## src/rtl/mmu_pkg.sv

```systemverilog
// ----------------------------------------------------------------------------
// mmu_pkg
//   Shared types for the memory management unit arbiter.
//   - mmu_state_e : transaction FSM states (IDLE -> ISSUE -> WAIT -> RESP)
//   - mmu_op_e    : latched operation of the granted request
//   - idx_width() : width of a channel index (at least 1 bit)
// ----------------------------------------------------------------------------
package mmu_pkg;

    typedef enum logic [1:0] {
        IDLE,
        ISSUE,
        WAIT,
        RESP
    } mmu_state_e;

    typedef enum logic {
        OP_READ,
        OP_WRITE
    } mmu_op_e;

    // Channel index width; a single channel still needs one bit of source id.
    function automatic int idx_width(input int n);
        return (n > 1) ? $clog2(n) : 1;
    endfunction

endpackage

```

## src/rtl/mmu_arbiter_rr.sv

```systemverilog
// ----------------------------------------------------------------------------
// rr_arbiter
//   Purely combinational round-robin selector. The winner is the first
//   requester found at or after (i_last + 1) mod N.
// Ports
//   i_req   [N-1:0]  request vector
//   i_last  [IW-1:0] index of the previously completed grant
//   o_grant [N-1:0]  one-hot grant (all zero when no request)
//   o_idx   [IW-1:0] index of the granted requester
//   o_any   1        at least one request present
// ----------------------------------------------------------------------------
module rr_arbiter
    import mmu_pkg::*;
#(
    parameter int N  = 2,
    parameter int IW = idx_width(N)
) (
    input  logic [N-1:0]  i_req,
    input  logic [IW-1:0] i_last,
    output logic [N-1:0]  o_grant,
    output logic [IW-1:0] o_idx,
    output logic          o_any
);

    int unsigned w_cand;

    always_comb begin
        o_grant = '0;
        o_idx   = '0;
        o_any   = 1'b0;
        w_cand  = '0;
        // Walk the ring starting just after the last grant; the first hit wins.
        for (int unsigned off = 1; off <= N; off++) begin
            w_cand = (32'(i_last) + off) % N;
            if (!o_any && i_req[w_cand]) begin
                o_any           = 1'b1;
                o_grant[w_cand] = 1'b1;
                o_idx           = IW'(w_cand);
            end
        end
    end

endmodule

```

## src/rtl/mmu_arbiter.sv

```systemverilog
// ----------------------------------------------------------------------------
// mmu_arbiter
//   Serialises line-wide read/write requests from CHANNELS caches onto a
//   single memory bus. Round-robin arbitration, one outstanding transaction,
//   source-id tagging and a watchdog that aborts stalled transactions.
// Parameters
//   CHANNELS  number of cache-side requesters (>= 1)
//   WIDTH     line / memory data width in bits
//   XLEN      address width in bits
//   TIMEOUT   max cycles spent in ISSUE+WAIT before abort; 0 disables
// Ports
//   clk, reset_n                  clock (rising edge), async active-low reset
//   ch_read/ch_write  [CH]        level requests, held until ch_done
//   ch_address        [CH*XLEN]   per-channel line address
//   ch_wdata          [CH*WIDTH]  per-channel write line
//   ch_ready          [CH]        pulse: request granted and latched
//   ch_done/ch_err    [CH]        pulse: completion / watchdog abort
//   ch_rdata          [WIDTH]     read line, valid in the ch_done cycle
//   mem_read/mem_write            strobes, held until mem_ready
//   mem_address/mem_wdata         latched request fields
//   mem_source                    granted channel id
//   mem_rdata/mem_ready/mem_done  memory response
// ----------------------------------------------------------------------------
module mmu_arbiter
    import mmu_pkg::*;
#(
    parameter int CHANNELS = 2,
    parameter int WIDTH    = 256,
    parameter int XLEN     = 32,
    parameter int TIMEOUT  = 1024
) (
    input  logic                          clk,
    input  logic                          reset_n,
    input  logic [CHANNELS-1:0]           ch_read,
    input  logic [CHANNELS-1:0]           ch_write,
    input  logic [CHANNELS*XLEN-1:0]      ch_address,
    input  logic [CHANNELS*WIDTH-1:0]     ch_wdata,
    output logic [CHANNELS-1:0]           ch_ready,
    output logic [CHANNELS-1:0]           ch_done,
    output logic [CHANNELS-1:0]           ch_err,
    output logic [WIDTH-1:0]              ch_rdata,
    output logic                          mem_read,
    output logic                          mem_write,
    output logic [XLEN-1:0]               mem_address,
    output logic [WIDTH-1:0]              mem_wdata,
    output logic [idx_width(CHANNELS)-1:0] mem_source,
    input  logic [WIDTH-1:0]              mem_rdata,
    input  logic                          mem_ready,
    input  logic                          mem_done
);

    localparam int SW      = idx_width(CHANNELS);
    localparam int WDW     = (TIMEOUT > 1) ? $clog2(TIMEOUT + 1) : 1;
    localparam int WD_LAST = (TIMEOUT > 0) ? TIMEOUT - 1 : 0;
    localparam logic [SW-1:0] LAST_INIT = SW'(CHANNELS - 1);

    mmu_state_e          r_state;
    mmu_op_e             r_op;
    logic [SW-1:0]       r_gnt;
    logic [SW-1:0]       r_last;
    logic [WDW-1:0]      r_wd;
    logic [WIDTH-1:0]    r_rdata;

    logic [CHANNELS-1:0] w_req;
    logic [CHANNELS-1:0] w_grant;
    logic [SW-1:0]       w_idx;
    logic                w_any;
    logic                w_wd_hit;
    logic                w_complete;

    assign w_req = ch_read | ch_write;

    rr_arbiter #(
        .N  (CHANNELS),
        .IW (SW)
    ) u_rr (
        .i_req   (w_req),
        .i_last  (r_last),
        .o_grant (w_grant),
        .o_idx   (w_idx),
        .o_any   (w_any)
    );

    // r_wd == TIMEOUT-1 marks the TIMEOUT-th cycle spent in ISSUE/WAIT.
    assign w_wd_hit   = (TIMEOUT != 0) && (r_wd == WDW'(WD_LAST));
    // mem_done only completes in ISSUE when paired with mem_ready.
    assign w_complete = mem_done && ((r_state == WAIT) || mem_ready);

    // The capture register doubles as the shared read-data output; it is
    // cleared when RESP ends so stale data never lingers.
    assign ch_rdata = r_rdata;

    always_ff @(posedge clk or negedge reset_n) begin
        if (!reset_n) begin
            r_state     <= IDLE;
            r_op        <= OP_READ;
            r_gnt       <= '0;
            r_last      <= LAST_INIT;
            r_wd        <= '0;
            r_rdata     <= '0;
            ch_ready    <= '0;
            ch_done     <= '0;
            ch_err      <= '0;
            mem_read    <= 1'b0;
            mem_write   <= 1'b0;
            mem_address <= '0;
            mem_wdata   <= '0;
            mem_source  <= '0;
        end else begin
            ch_ready <= '0;
            ch_done  <= '0;
            ch_err   <= '0;

            case (r_state)
                IDLE: begin
                    r_wd <= '0;
                    if (w_any) begin
                        r_gnt       <= w_idx;
                        mem_source  <= w_idx;
                        mem_address <= ch_address[w_idx*XLEN +: XLEN];
                        mem_wdata   <= ch_wdata[w_idx*WIDTH +: WIDTH];
                        ch_ready    <= w_grant;
                        // Write wins when both strobes are set on one channel.
                        if (ch_write[w_idx]) begin
                            r_op      <= OP_WRITE;
                            mem_write <= 1'b1;
                        end else begin
                            r_op      <= OP_READ;
                            mem_read  <= 1'b1;
                        end
                        r_state <= ISSUE;
                    end
                end

                ISSUE, WAIT: begin
                    r_wd <= r_wd + 1'b1;
                    // A genuine completion in the last watchdog cycle still
                    // counts as a normal completion.
                    if (w_complete) begin
                        mem_read       <= 1'b0;
                        mem_write      <= 1'b0;
                        r_rdata        <= (r_op == OP_READ) ? mem_rdata : '0;
                        ch_done[r_gnt] <= 1'b1;
                        r_state        <= RESP;
                    end else if (w_wd_hit) begin
                        mem_read       <= 1'b0;
                        mem_write      <= 1'b0;
                        r_rdata        <= '0;
                        ch_done[r_gnt] <= 1'b1;
                        ch_err[r_gnt]  <= 1'b1;
                        r_state        <= RESP;
                    end else if ((r_state == ISSUE) && mem_ready) begin
                        mem_read  <= 1'b0;
                        mem_write <= 1'b0;
                        r_state   <= WAIT;
                    end
                end

                RESP: begin
                    r_rdata <= '0;
                    r_last  <= r_gnt;
                    r_state <= IDLE;
                end

                default: r_state <= IDLE;
            endcase
        end
    end

endmodule

```

## config.mk

```make
export PLATFORM = asap7
export DESIGN_NAME = mmu_arbiter
export DESIGN_NICKNAME = d
export VERILOG_FILES = /design/src/rtl/mmu_pkg.sv /design/src/rtl/mmu_arbiter_rr.sv /design/src/rtl/mmu_arbiter.sv
export SDC_FILE = /design/constraint.sdc
export NUM_CORES = 1
export LEC_CHECK = 0
export BUFFER_PORTS_ARGS = -buffer_cell BUFx2_ASAP7_75t_R
export CAP_MARGIN = 10
export CORE_AREA = 1 1 46.3 46.5
export CORNER = TC
export DETAILED_ROUTE_END_ITERATION = 16
export DIE_AREA = 0 0 47.3 47.5
export HOLD_SLACK_MARGIN = 10.0
export RECOVER_POWER = 25
export SETUP_SLACK_MARGIN = 40.0
export SKIP_CTS_REPAIR_TIMING = 1
export SLEW_MARGIN = 10
export SYNTH_ARGS = -nofsm -noshare
export SYNTH_HDL_FRONTEND = slang
export SYNTH_SLANG_ARGS = --single-unit
```

## constraint.sdc

```tcl
# times in ps, capacitances in fF
create_clock -name clk -period 370 [get_ports clk]
set_clock_uncertainty 5 [all_clocks]
set_input_delay 37 -clock clk [delete_from_list [all_inputs] [get_ports clk]]
set_output_delay 37 -clock clk [all_outputs]
set_load 2 [all_outputs]
```

==> metrics, run 1 <==
cts bufs inserted 37; drt via density 6.63; crit share post-route 0.977; global-route wire length before repair ~24000 um; clk sinks around 570; placed cells about 5400; TritonCTS clock tree built; static leakage about 480 nW; commonest cells after routing, fill and taps aside BUFx2 (2514), INVx1 (854), DFFASRHQNx1 (568), TIEHIx1 (568), AOI21x1 (545); Worst Max-Slew Pin Slew approximately 350 ps; FF/Latch Area around 220 sq um; total gr overflow 0; Avg Cell Area, Syn about 0.14 sq um; placed wire-length estimate around 15000 um; Die X between 40 and 50 um; Worst R2R Path Depth 6; routed wire length per instance just under 3 um; total length of routed wires 19100 um; Worst Hold Class input pin to flop; Max Freq approximately 2800 MHz; WP data required approximately 430 ps; Yosys Warn Count 1; GP Congestion just over 0.6; number of port buffers 1392; Finished Layout Cells 6610; fin util 0.337; status complete, but fails checks; Die ar. 0.00225 sq mm; Slew HR -0.103; dpl ws -2.04 ps; critical path type flop to flop; post-route design area 691 sq um; Initial DRC Count between 1000 and 1500; Worst-path clk slew 16 ps; ys flop type DFFASRHQNx1; CP max FO between 70 and 80; worst-skew pair later-pin latency between 80 and 90 ps; Max Slew Vio Count 72; crit path capture type flop; cell area after placement between 500 and 600 sq um; CP arrival ~430 ps; 1st-pass router iterations 4; Initial Util 0.220; Core ar. 0.00205 sq mm; Final WS setup ~8.5 ps; Routed Antenna Nets 0; synthesized instance count 3133; chip height approximately 48 um; vias in the first global route between 30000 and 40000; pin count of the biggest net entering global routing between 80 and 90; total power 12.6 mW; CTS root buffer BUFx16f; #FFs+latches synth about 570; DR DRC count 0; Syn Std Cell Area 451 sq um; Synth area leader DFFASRHQNx1; Syn-to-layout area delta 53.3%; Hold WS -17.3 ps; FILL cells approximately 9200; Vias ~44000; post-synthesis async set-or-reset flop share 1.00; multi-input logic area roughly 180 sq um; hold path depth 4; # diodes 0; share of cells above drive strength 1 0.493; GRT Total Usage 0.0925; failing checks hold timing, slew limit; Final setup viols 0; Layout Nets approximately 7000; unrepaired setup endpoints after global routing yes; Worst setup SP type flop; Setup TNS Final 0 ps; top cells by area, synth DFFASRHQNx1 (48%), AOI21x1 (14%), AOI211x1 (10%); # H-tree levels 2; commonest non-fill, non-tap cell in the layout BUFx2; Max-Cap Viols 0; # IOs ~1400; sequential share of the synthesized area 0.477; row count ~170; Yosys cell types 26; Synth top area share 0.477; Power Density 18200 mW/mm^2; Max VDD drop about 5500 uV; Final Hold Fails around 280; Max clock buf depth 3; min cycle time layout approximately 360 ps
==> kinds of logic (layout without fill, tap and decap cells) <==
group                    Yosys count  count (layout)  share of synthesized area
AO/OA/AOI/OAI                   1125            1125                      0.323
buffers and inverters           1100            3589                      0.133
flip-flops                       568             568                      0.477
AND/OR/NAND/NOR                  337             337                     0.0656
adder cells (fa/ha/maj)            1               1                   0.000291
other                              1             568                  0.0000970
XOR/XNOR                           1               1                   0.000356
==> final cells by class <==
| type | count | area share |
|---|---|---|
| Timing Repair Buffer | 2669 | 0.298 |
| Inverter | 854 | 0.0540 |
| Tie cell | 568 | 0.0359 |
| Sequential cell | 568 | 0.311 |
| Tap cell | 421 | 0.0178 |
| Clock inverter | 16 | 0.00255 |
| Multi-Input combinational cell | 1464 | 0.254 |
| Clock buffer | 50 | 0.0260 |
==> cell usage after synthesis (2+ instances only) <==
cell type and count:
INVx1 854, DFFASRHQNx1 568, AOI21x1 545, NAND2x1 294, OA211x2 294, AOI211x1 257
BUFx2 215, BUFx12f 23, AO21x1 13, OR2x2 10, AND3x1 8, OR3x1 7
AND2x2 6, OAI21x1 6, BUFx6f 5, NOR2x1 5, OA21x2 4, OR4x1 4
AND4x1 3, AO32x1 3, BUFx3 3, AO221x1 2
==> where the power goes <==
group | internal (mW) | total, mW | leakage (nW) | switching (mW)
logic | 2.82 | 6.70 | 348 | 3.88
clock network | 1.11 | 1.84 | 30.8 | 0.734
registers | 3.26 | 4.05 | 102 | 0.790
==> per-layer routing <==
layer | routed length [um] | global-route usage
M3 | 9120 | 0.178
M7 | 0 | 0
M4 | 2780 | 0.0577
M2 | 6020 | 0.182
M6 | 3 | 0
M5 | 1190 | 0.0389
==> state kept, by name, summed over array words and instances (netlist names) <==
register     cells
ch_err           2
ch_rdata       256
mem_wdata      256
r_wd            11
r_gnt            1
mem_address     32
ch_done          2
mem_read         1
r_last           1
r_op             1
ch_ready         2
r_state          2
mem_write        1
==> critical path, stage by stage (launching register included) <==
cell,delay [ps]
DFFASRHQNx1,74
OAI21x1,27
BUFx6f,31
BUFx10,37
NAND2x1,29
OA211x2,52
AOI21x1,15
==> final timing paths <==
path,from,to,slack (ps)
setup / recovery,r_last$_DFFE_PN1P_,mem_wdata[98]$_DFFE_PN0P_,8
hold / removal,ch_address[15],mem_address[15]$_DFFE_PN0P_,-17
setup reg to reg,r_last$_DFFE_PN1P_,mem_wdata[98]$_DFFE_PN0P_,8
hold reg to reg,mem_wdata[115]$_DFFE_PN0P_,mem_wdata[115]$_DFFE_PN0P_,52
max in group asynchronous,reset_n,ch_rdata[82]$_DFFE_PN0P_,130
min in group asynchronous,reset_n,mem_address[16]$_DFFE_PN0P_,64
(Power assumes the default switching activity.)
==> inputs of run 2 (changes only) <==
clock period = 360 ps   (was 370 ps; I/O delays follow)
==> metrics, run 2 (same netlist as run 1, synthesis figures left out) <==
worst-skew pair later-pin latency 86 ps (was 88 ps); crit path capture type flop (unchanged); total gr overflow 0 (unchanged); Die X 47.3 um (unchanged); terminus of the critical flop-to-flop path ch_rdata[157]$_DFFE_PN0P_ (was mem_wdata[98]$_DFFE_PN0P_); Reg power frac 0.327 (was 0.322); Worst setup SP type flop (unchanged); crit-path cells OR4x1 > OR4x1 > OA211x2 > BUFx6f > BUFx6f > AOI211x1 > AOI21x1 (was OAI21x1 > BUFx6f > BUFx10 > NAND2x1 > OA211x2 > AOI21x1); CP Depth 7 (was 6); # IOs 1393 (unchanged); Final setup viols 0 (unchanged); row count 168 (unchanged); worst setup path start r_wd[2]$_DFFE_PN0P_ (was r_last$_DFFE_PN1P_); clk sinks 568 (unchanged); Max Freq 2840 MHz (was 2770 MHz); number of port buffers 1392 (unchanged); commonest cells after routing, fill and taps aside BUFx2 (2512), INVx1 (854), DFFASRHQNx1 (568), TIEHIx1 (568), AOI21x1 (545) (was BUFx2 (2514), INVx1 (854), DFFASRHQNx1 (568), TIEHIx1 (568), AOI21x1 (545)); chip height 47.5 um (unchanged); Final Hold Fails 302 (was 284); Max clock buf depth 3 (unchanged); min cycle time layout 352 ps (was 362 ps); M3 routed WL 8940 um (was 9120 um); Initial Util 0.220 (unchanged); Die ar. 0.00225 sq mm (unchanged); fin util 0.336 (was 0.337); total length of routed wires 19000 um (was 19100 um); Worst Max-Slew Pin Slew 308 ps (was 353 ps); WP data required 436 ps (was 435 ps); Cell Int Power 7.23 mW (was 7.18 mW); Worst-path clk slew 20 ps (was 16 ps); Worst R2R Path Depth 7 (was 6); global-route wire length before repair 24500 um (about the same); Clock Power Share 0.147 (was 0.146); M4 WL 2900 um (was 2780 um); Worst setup endpoint ch_rdata[157]$_DFFE_PN0P_ (was mem_wdata[98]$_DFFE_PN0P_); # H-tree levels 2 (unchanged); max incr delay on CP 62 ps (was 74 ps); Max-Cap Viols 0 (unchanged); Initial DRC Count 951 (was 1133); Core ar. 0.00205 sq mm (unchanged); routed wire length per instance 2.88 um (was 2.89 um); TritonCTS clock tree built (unchanged); share of cells above drive strength 1 0.492 (was 0.493); kind of cell with the highest combined delay on the critical path simple AND/OR/NAND/NOR gates (was compound AO/OA/AOI/OAI gates); DR top layer M7 (was M6); static leakage 476 nW (was 482 nW); reg2reg start r_wd[2]$_DFFE_PN0P_ (was r_last$_DFFE_PN1P_); critical path type flop to flop (unchanged); Layout Nets 6993 (was 7002); unrepaired setup endpoints after global routing yes (unchanged); CP bufs+invs 2 (unchanged); FF/Latch Area 215 sq um (unchanged); GRT Total Usage 0.0926 (was 0.0925); Max VDD drop 6480 uV (was 5460 uV); Max Slew Vio Count 0 (was 72); CP max FO 48 (was 77); Sw Share 0.432 (was 0.429); Worst Hold Class input pin to flop (unchanged); r2r setup slk 8 ps (about the same); pin count of the biggest net entering global routing 81 (was 89); Routed Antenna Nets 0 (unchanged); logic gate share of total power 0.526 (was 0.532); Slew HR 0.0372 (was -0.103); # diodes 0 (unchanged); Power Density 18500 mW/mm^2 (was 18200 mW/mm^2); GP Congestion 0.618 (was 0.613); placed wire-length estimate 15200 um (was 15000 um); CTS root buffer BUFx16f (unchanged); 1st-pass router iterations 6 (was 4); WL M2 5890 um (was 6020 um); crit share post-route 0.977 (about the same); cts bufs inserted 36 (was 37); multi-input logic area 176 sq um (about the same); FILL cells 9229 (was 9247); Hold WS -19.7 ps (was -17.3 ps); commonest non-fill, non-tap cell in the layout BUFx2 (unchanged); P_sw 5.49 mW (was 5.41 mW); Syn-to-layout area delta 52.7% (was 53.3%); CP max-delay cell DFFASRHQNx1 (unchanged); failing checks hold timing (was hold timing, slew limit); status complete, but fails checks (unchanged); Vias 43800 (was 43900); vias in the first global route 35100 (was 35200); DR DRC count 0 (unchanged); CP arrival 428 ps (was 426 ps); drt via density 6.63 (about the same)
run 2: layer usage:
layer	global-route usage	up-vias
M1	-	15500
M2	0.180	23700
M3	0.176	3645
M4	0.0621	903
M5	0.0410	8
M6	0	2
M7	0	-
run 2: worst min-delay path by stage:
| stage | cells after the start | to | start |
|---|---|---|---|
| floorplan | 0 | r_last$_DFFE_PN1P_ | reset_n |
| global placement | 1 | mem_wdata[239]$_DFFE_PN0P_ | reset_n |
| detailed placement | 1 | mem_wdata[239]$_DFFE_PN0P_ | reset_n |
| CTS | 1 | mem_wdata[239]$_DFFE_PN0P_ | reset_n |
| global route | 4 | mem_wdata[218]$_DFFE_PN0P_ | ch_wdata[218] |
| finish | 4 | mem_wdata[54]$_DFFE_PN0P_ | ch_wdata[54] |
run 2: layout make-up:
| cell class | instances | area share |
|---|---|---|
| Inverter | 854 | 0.0542 |
| Tie cell | 568 | 0.0361 |
| Tap cell | 421 | 0.0178 |
| Sequential cell | 568 | 0.313 |
| Timing Repair Buffer | 2661 | 0.295 |
| Clock inverter | 16 | 0.00322 |
| Clock buffer | 49 | 0.0253 |
| Multi-Input combinational cell | 1464 | 0.255 |
run 2: power by group through the flow:
stage | Clock, mW | Combinational, mW | Sequential, mW
after floorplan | 0 | 4.40 | 4.04
after global placement | 0 | 6.30 | 4.19
after detailed placement | 0 | 6.35 | 4.20
after CTS | 1.88 | 6.36 | 4.16
after global routing | 1.94 | 7.05 | 4.22
final | 1.86 | 6.70 | 4.16
run 2: metrics by stage:
step                power, mW  cells  instance area (sq um)  setup WS (ps)  setup TNS [ps]
floorplan                8.44   3700                    476          -15.3           -3566
global placement         10.5   5415                    584           4.16               0
detailed placement       10.5   5415                    584         -0.788           -2.04
CTS                      12.4   5480                    604           1.50               0
global route             13.2   6601                    689           2.95               0
finish                   12.7   6601                    689           8.11               0
run 2: worst min-delay path: cells and delay by family:
family                 cells  cell delay [ps]
AOI/OAI and AO/OA          2               31
buffers and inverters      1               15
and+or+nand+nor            1               10
==> inputs of run 3 (changes only) <==
BUFFER_PORTS_ARGS = -buffer_cell BUFx4_ASAP7_75t_R   (was -buffer_cell BUFx2_ASAP7_75t_R)
CAP_MARGIN = default   (was 10)
clock period = 447 ps   (was 360 ps; I/O delays follow)
==> metrics, run 3 (same netlist as run 1, synthesis figures left out) <==
Power Density 15200 mW/mm^2 (was 18500 mW/mm^2); crit-path cells OR4x2 > OR4x1 > OA211x2 > OR2x2 > BUFx10 > AOI21x1 (was OR4x1 > OR4x1 > OA211x2 > BUFx6f > BUFx6f > AOI211x1 > AOI21x1); row count 168 (unchanged); 1st-pass router iterations 4 (was 6); DR DRC count 0 (unchanged); Max VDD drop 5180 uV (was 6480 uV); dpl ws 37.8 ps (was -0.788 ps); chip height 47.5 um (unchanged); Final setup viols 0 (unchanged); max incr delay on CP 71 ps (was 62 ps); post-route design area 719 sq um (was 689 sq um); total power 10.9 mW (was 12.7 mW); Vias 42900 (was 43800); Initial DRC Count 1136 (was 951); placed wire-length estimate 15000 um (was 15200 um); hold path depth 4 (unchanged); crit path capture type flop (unchanged); # IOs 1393 (unchanged); vias in the first global route 34600 (was 35100); FILL cells 9450 (was 9229); # H-tree levels 2 (unchanged); critical path type flop to flop (unchanged); failing checks hold timing, capacitance limit, slew limit (was hold timing); Die ar. 0.00225 sq mm (unchanged); Initial Util 0.220 (unchanged); pin count of the biggest net entering global routing 110 (was 81); Finished Layout Cells 6529 (was 6601); Max clock buf depth 3 (unchanged); Worst-path clk slew 16 ps (was 20 ps); unrepaired setup endpoints after global routing yes (unchanged); commonest cells after routing, fill and taps aside BUFx4 (1391), BUFx2 (1108), INVx1 (854) (was BUFx2 (2512), INVx1 (854), DFFASRHQNx1 (568), TIEHIx1 (568), AOI21x1 (545)); Max Slew Vio Count 138 (was 0); global-route wire length before repair 24600 um (was 24500 um); static leakage 536 nW (was 476 nW); GRT Total Usage 0.0928 (was 0.0926); Worst Max-Slew Pin Slew 499 ps (was 308 ps); share of cells above drive strength 1 0.486 (was 0.492); Hold WS -0.732 ps (was -19.7 ps); Max Freq 2370 MHz (was 2840 MHz); total gr overflow 0 (unchanged); Max-Cap Viols 1 (was 0); drt via density 6.57 (was 6.63); Setup TNS Final 0 ps (unchanged); placed cells 5366 (was 5415); # diodes 0 (unchanged); CTS root buffer BUFx16f (unchanged); Layout Nets 6923 (was 6993); status complete, but fails checks (unchanged); Worst R2R Path Depth 6 (was 7); TritonCTS clock tree built (unchanged); total length of routed wires 18700 um (was 19000 um); Routed Antenna Nets 0 (unchanged); Final WS setup 25.1 ps (was 8.11 ps); Worst setup SP type flop (unchanged); commonest non-fill, non-tap cell in the layout BUFx4 (was BUFx2); GP Congestion 0.622 (was 0.618); Final Hold Fails 4 (was 302); clk sinks 568 (unchanged); cts bufs inserted 37 (was 36); WP data required 502 ps (was 436 ps); routed wire length per instance 2.86 um (was 2.88 um); fin util 0.350 (was 0.336); Syn-to-layout area delta 59.4% (was 52.7%); number of port buffers 1392 (unchanged); CP arrival 477 ps (was 428 ps); Die X 47.3 um (unchanged); CP max FO 61 (was 48); Slew HR -0.560 (was 0.0372); CP max-delay cell DFFASRHQNx1 (unchanged); Core ar. 0.00205 sq mm (unchanged); Worst Hold Class input pin to flop (unchanged); crit share post-route 0.944 (was 0.977); worst-skew pair later-pin latency 91 ps (was 86 ps); cell area after placement 619 sq um (was 584 sq um); min cycle time layout 422 ps (was 352 ps)
-- run 3: changes by cell type in the layout (fill, tap and decap cells not counted), moves of 2 or more --
| cell | change |
|---|---|
| BUFx3 | -19 |
| BUFx4 | +1390 |
| BUFx4f | -4 |
| BUFx10 | -7 |
| BUFx24 | +2 |
| BUFx6f | -7 |
| BUFx8 | -2 |
| BUFx2 | -1404 |
| BUFx12f | -18 |
| INVx8 | -4 |
-- run 3: report_power, final --
part           switching [mW]  total, mW  internal [mW]
clock network           0.612       1.53          0.918
logic                    3.20       6.04           2.83
registers               0.644       3.34           2.70
total                    4.46       10.9           6.45
-- run 3: area by class of cell --
type / instances / area (sq um) / share of cell area
inverter: 854 / 37.4 / 0.0519
clock buffer: 50 / 17.9 / 0.0249
timing repair buffer: 2590 / 233 / 0.325
clock inverter: 14 / 2.35 / 0.00326
multi-input combinational: 1464 / 176 / 0.244
sequential: 568 / 215 / 0.299
tie: 568 / 24.8 / 0.0345
tap: 421 / 12.3 / 0.0171
-- run 3: path summary, 6_finish.rpt --
check	startpoint	endpoint	slack (ps)
worst max-delay path	r_wd[0]$_DFFE_PN0P_	ch_rdata[55]$_DFFE_PN0P_	25
worst min-delay path	ch_wdata[374]	mem_wdata[118]$_DFFE_PN0P_	-0.7
worst max register to register	r_wd[0]$_DFFE_PN0P_	ch_rdata[55]$_DFFE_PN0P_	25
worst min register to register	mem_wdata[110]$_DFFE_PN0P_	mem_wdata[110]$_DFFE_PN0P_	52
max in group asynchronous	reset_n	ch_rdata[183]$_DFFE_PN0P_	172
min in group asynchronous	reset_n	ch_rdata[11]$_DFFE_PN0P_	68
-- run 3: worst max-delay path: cells and delay by family (launching register included) --
kind,cells,cell delay [ps]
and+or+nand+nor,3,138
DFF,1,71
AOI/OAI and AO/OA,2,81
buffers and inverters,1,32
-- run 3: per-layer routing --
| layer | wire length (um) | part of all wire | global-route usage | up-vias |
|---|---|---|---|---|
| M1 | - | - | - | 15400 |
| M2 | 6080 | 0.33 | 0.187 | 23300 |
| M3 | 8770 | 0.47 | 0.175 | 3352 |
| M4 | 2750 | 0.15 | 0.0599 | 842 |
| M5 | 1090 | 0.058 | 0.0370 | 6 |
| M6 | 0 | 0 | 0.000912 | 0 |
| M7 | 0 | 0 | 0 | - |
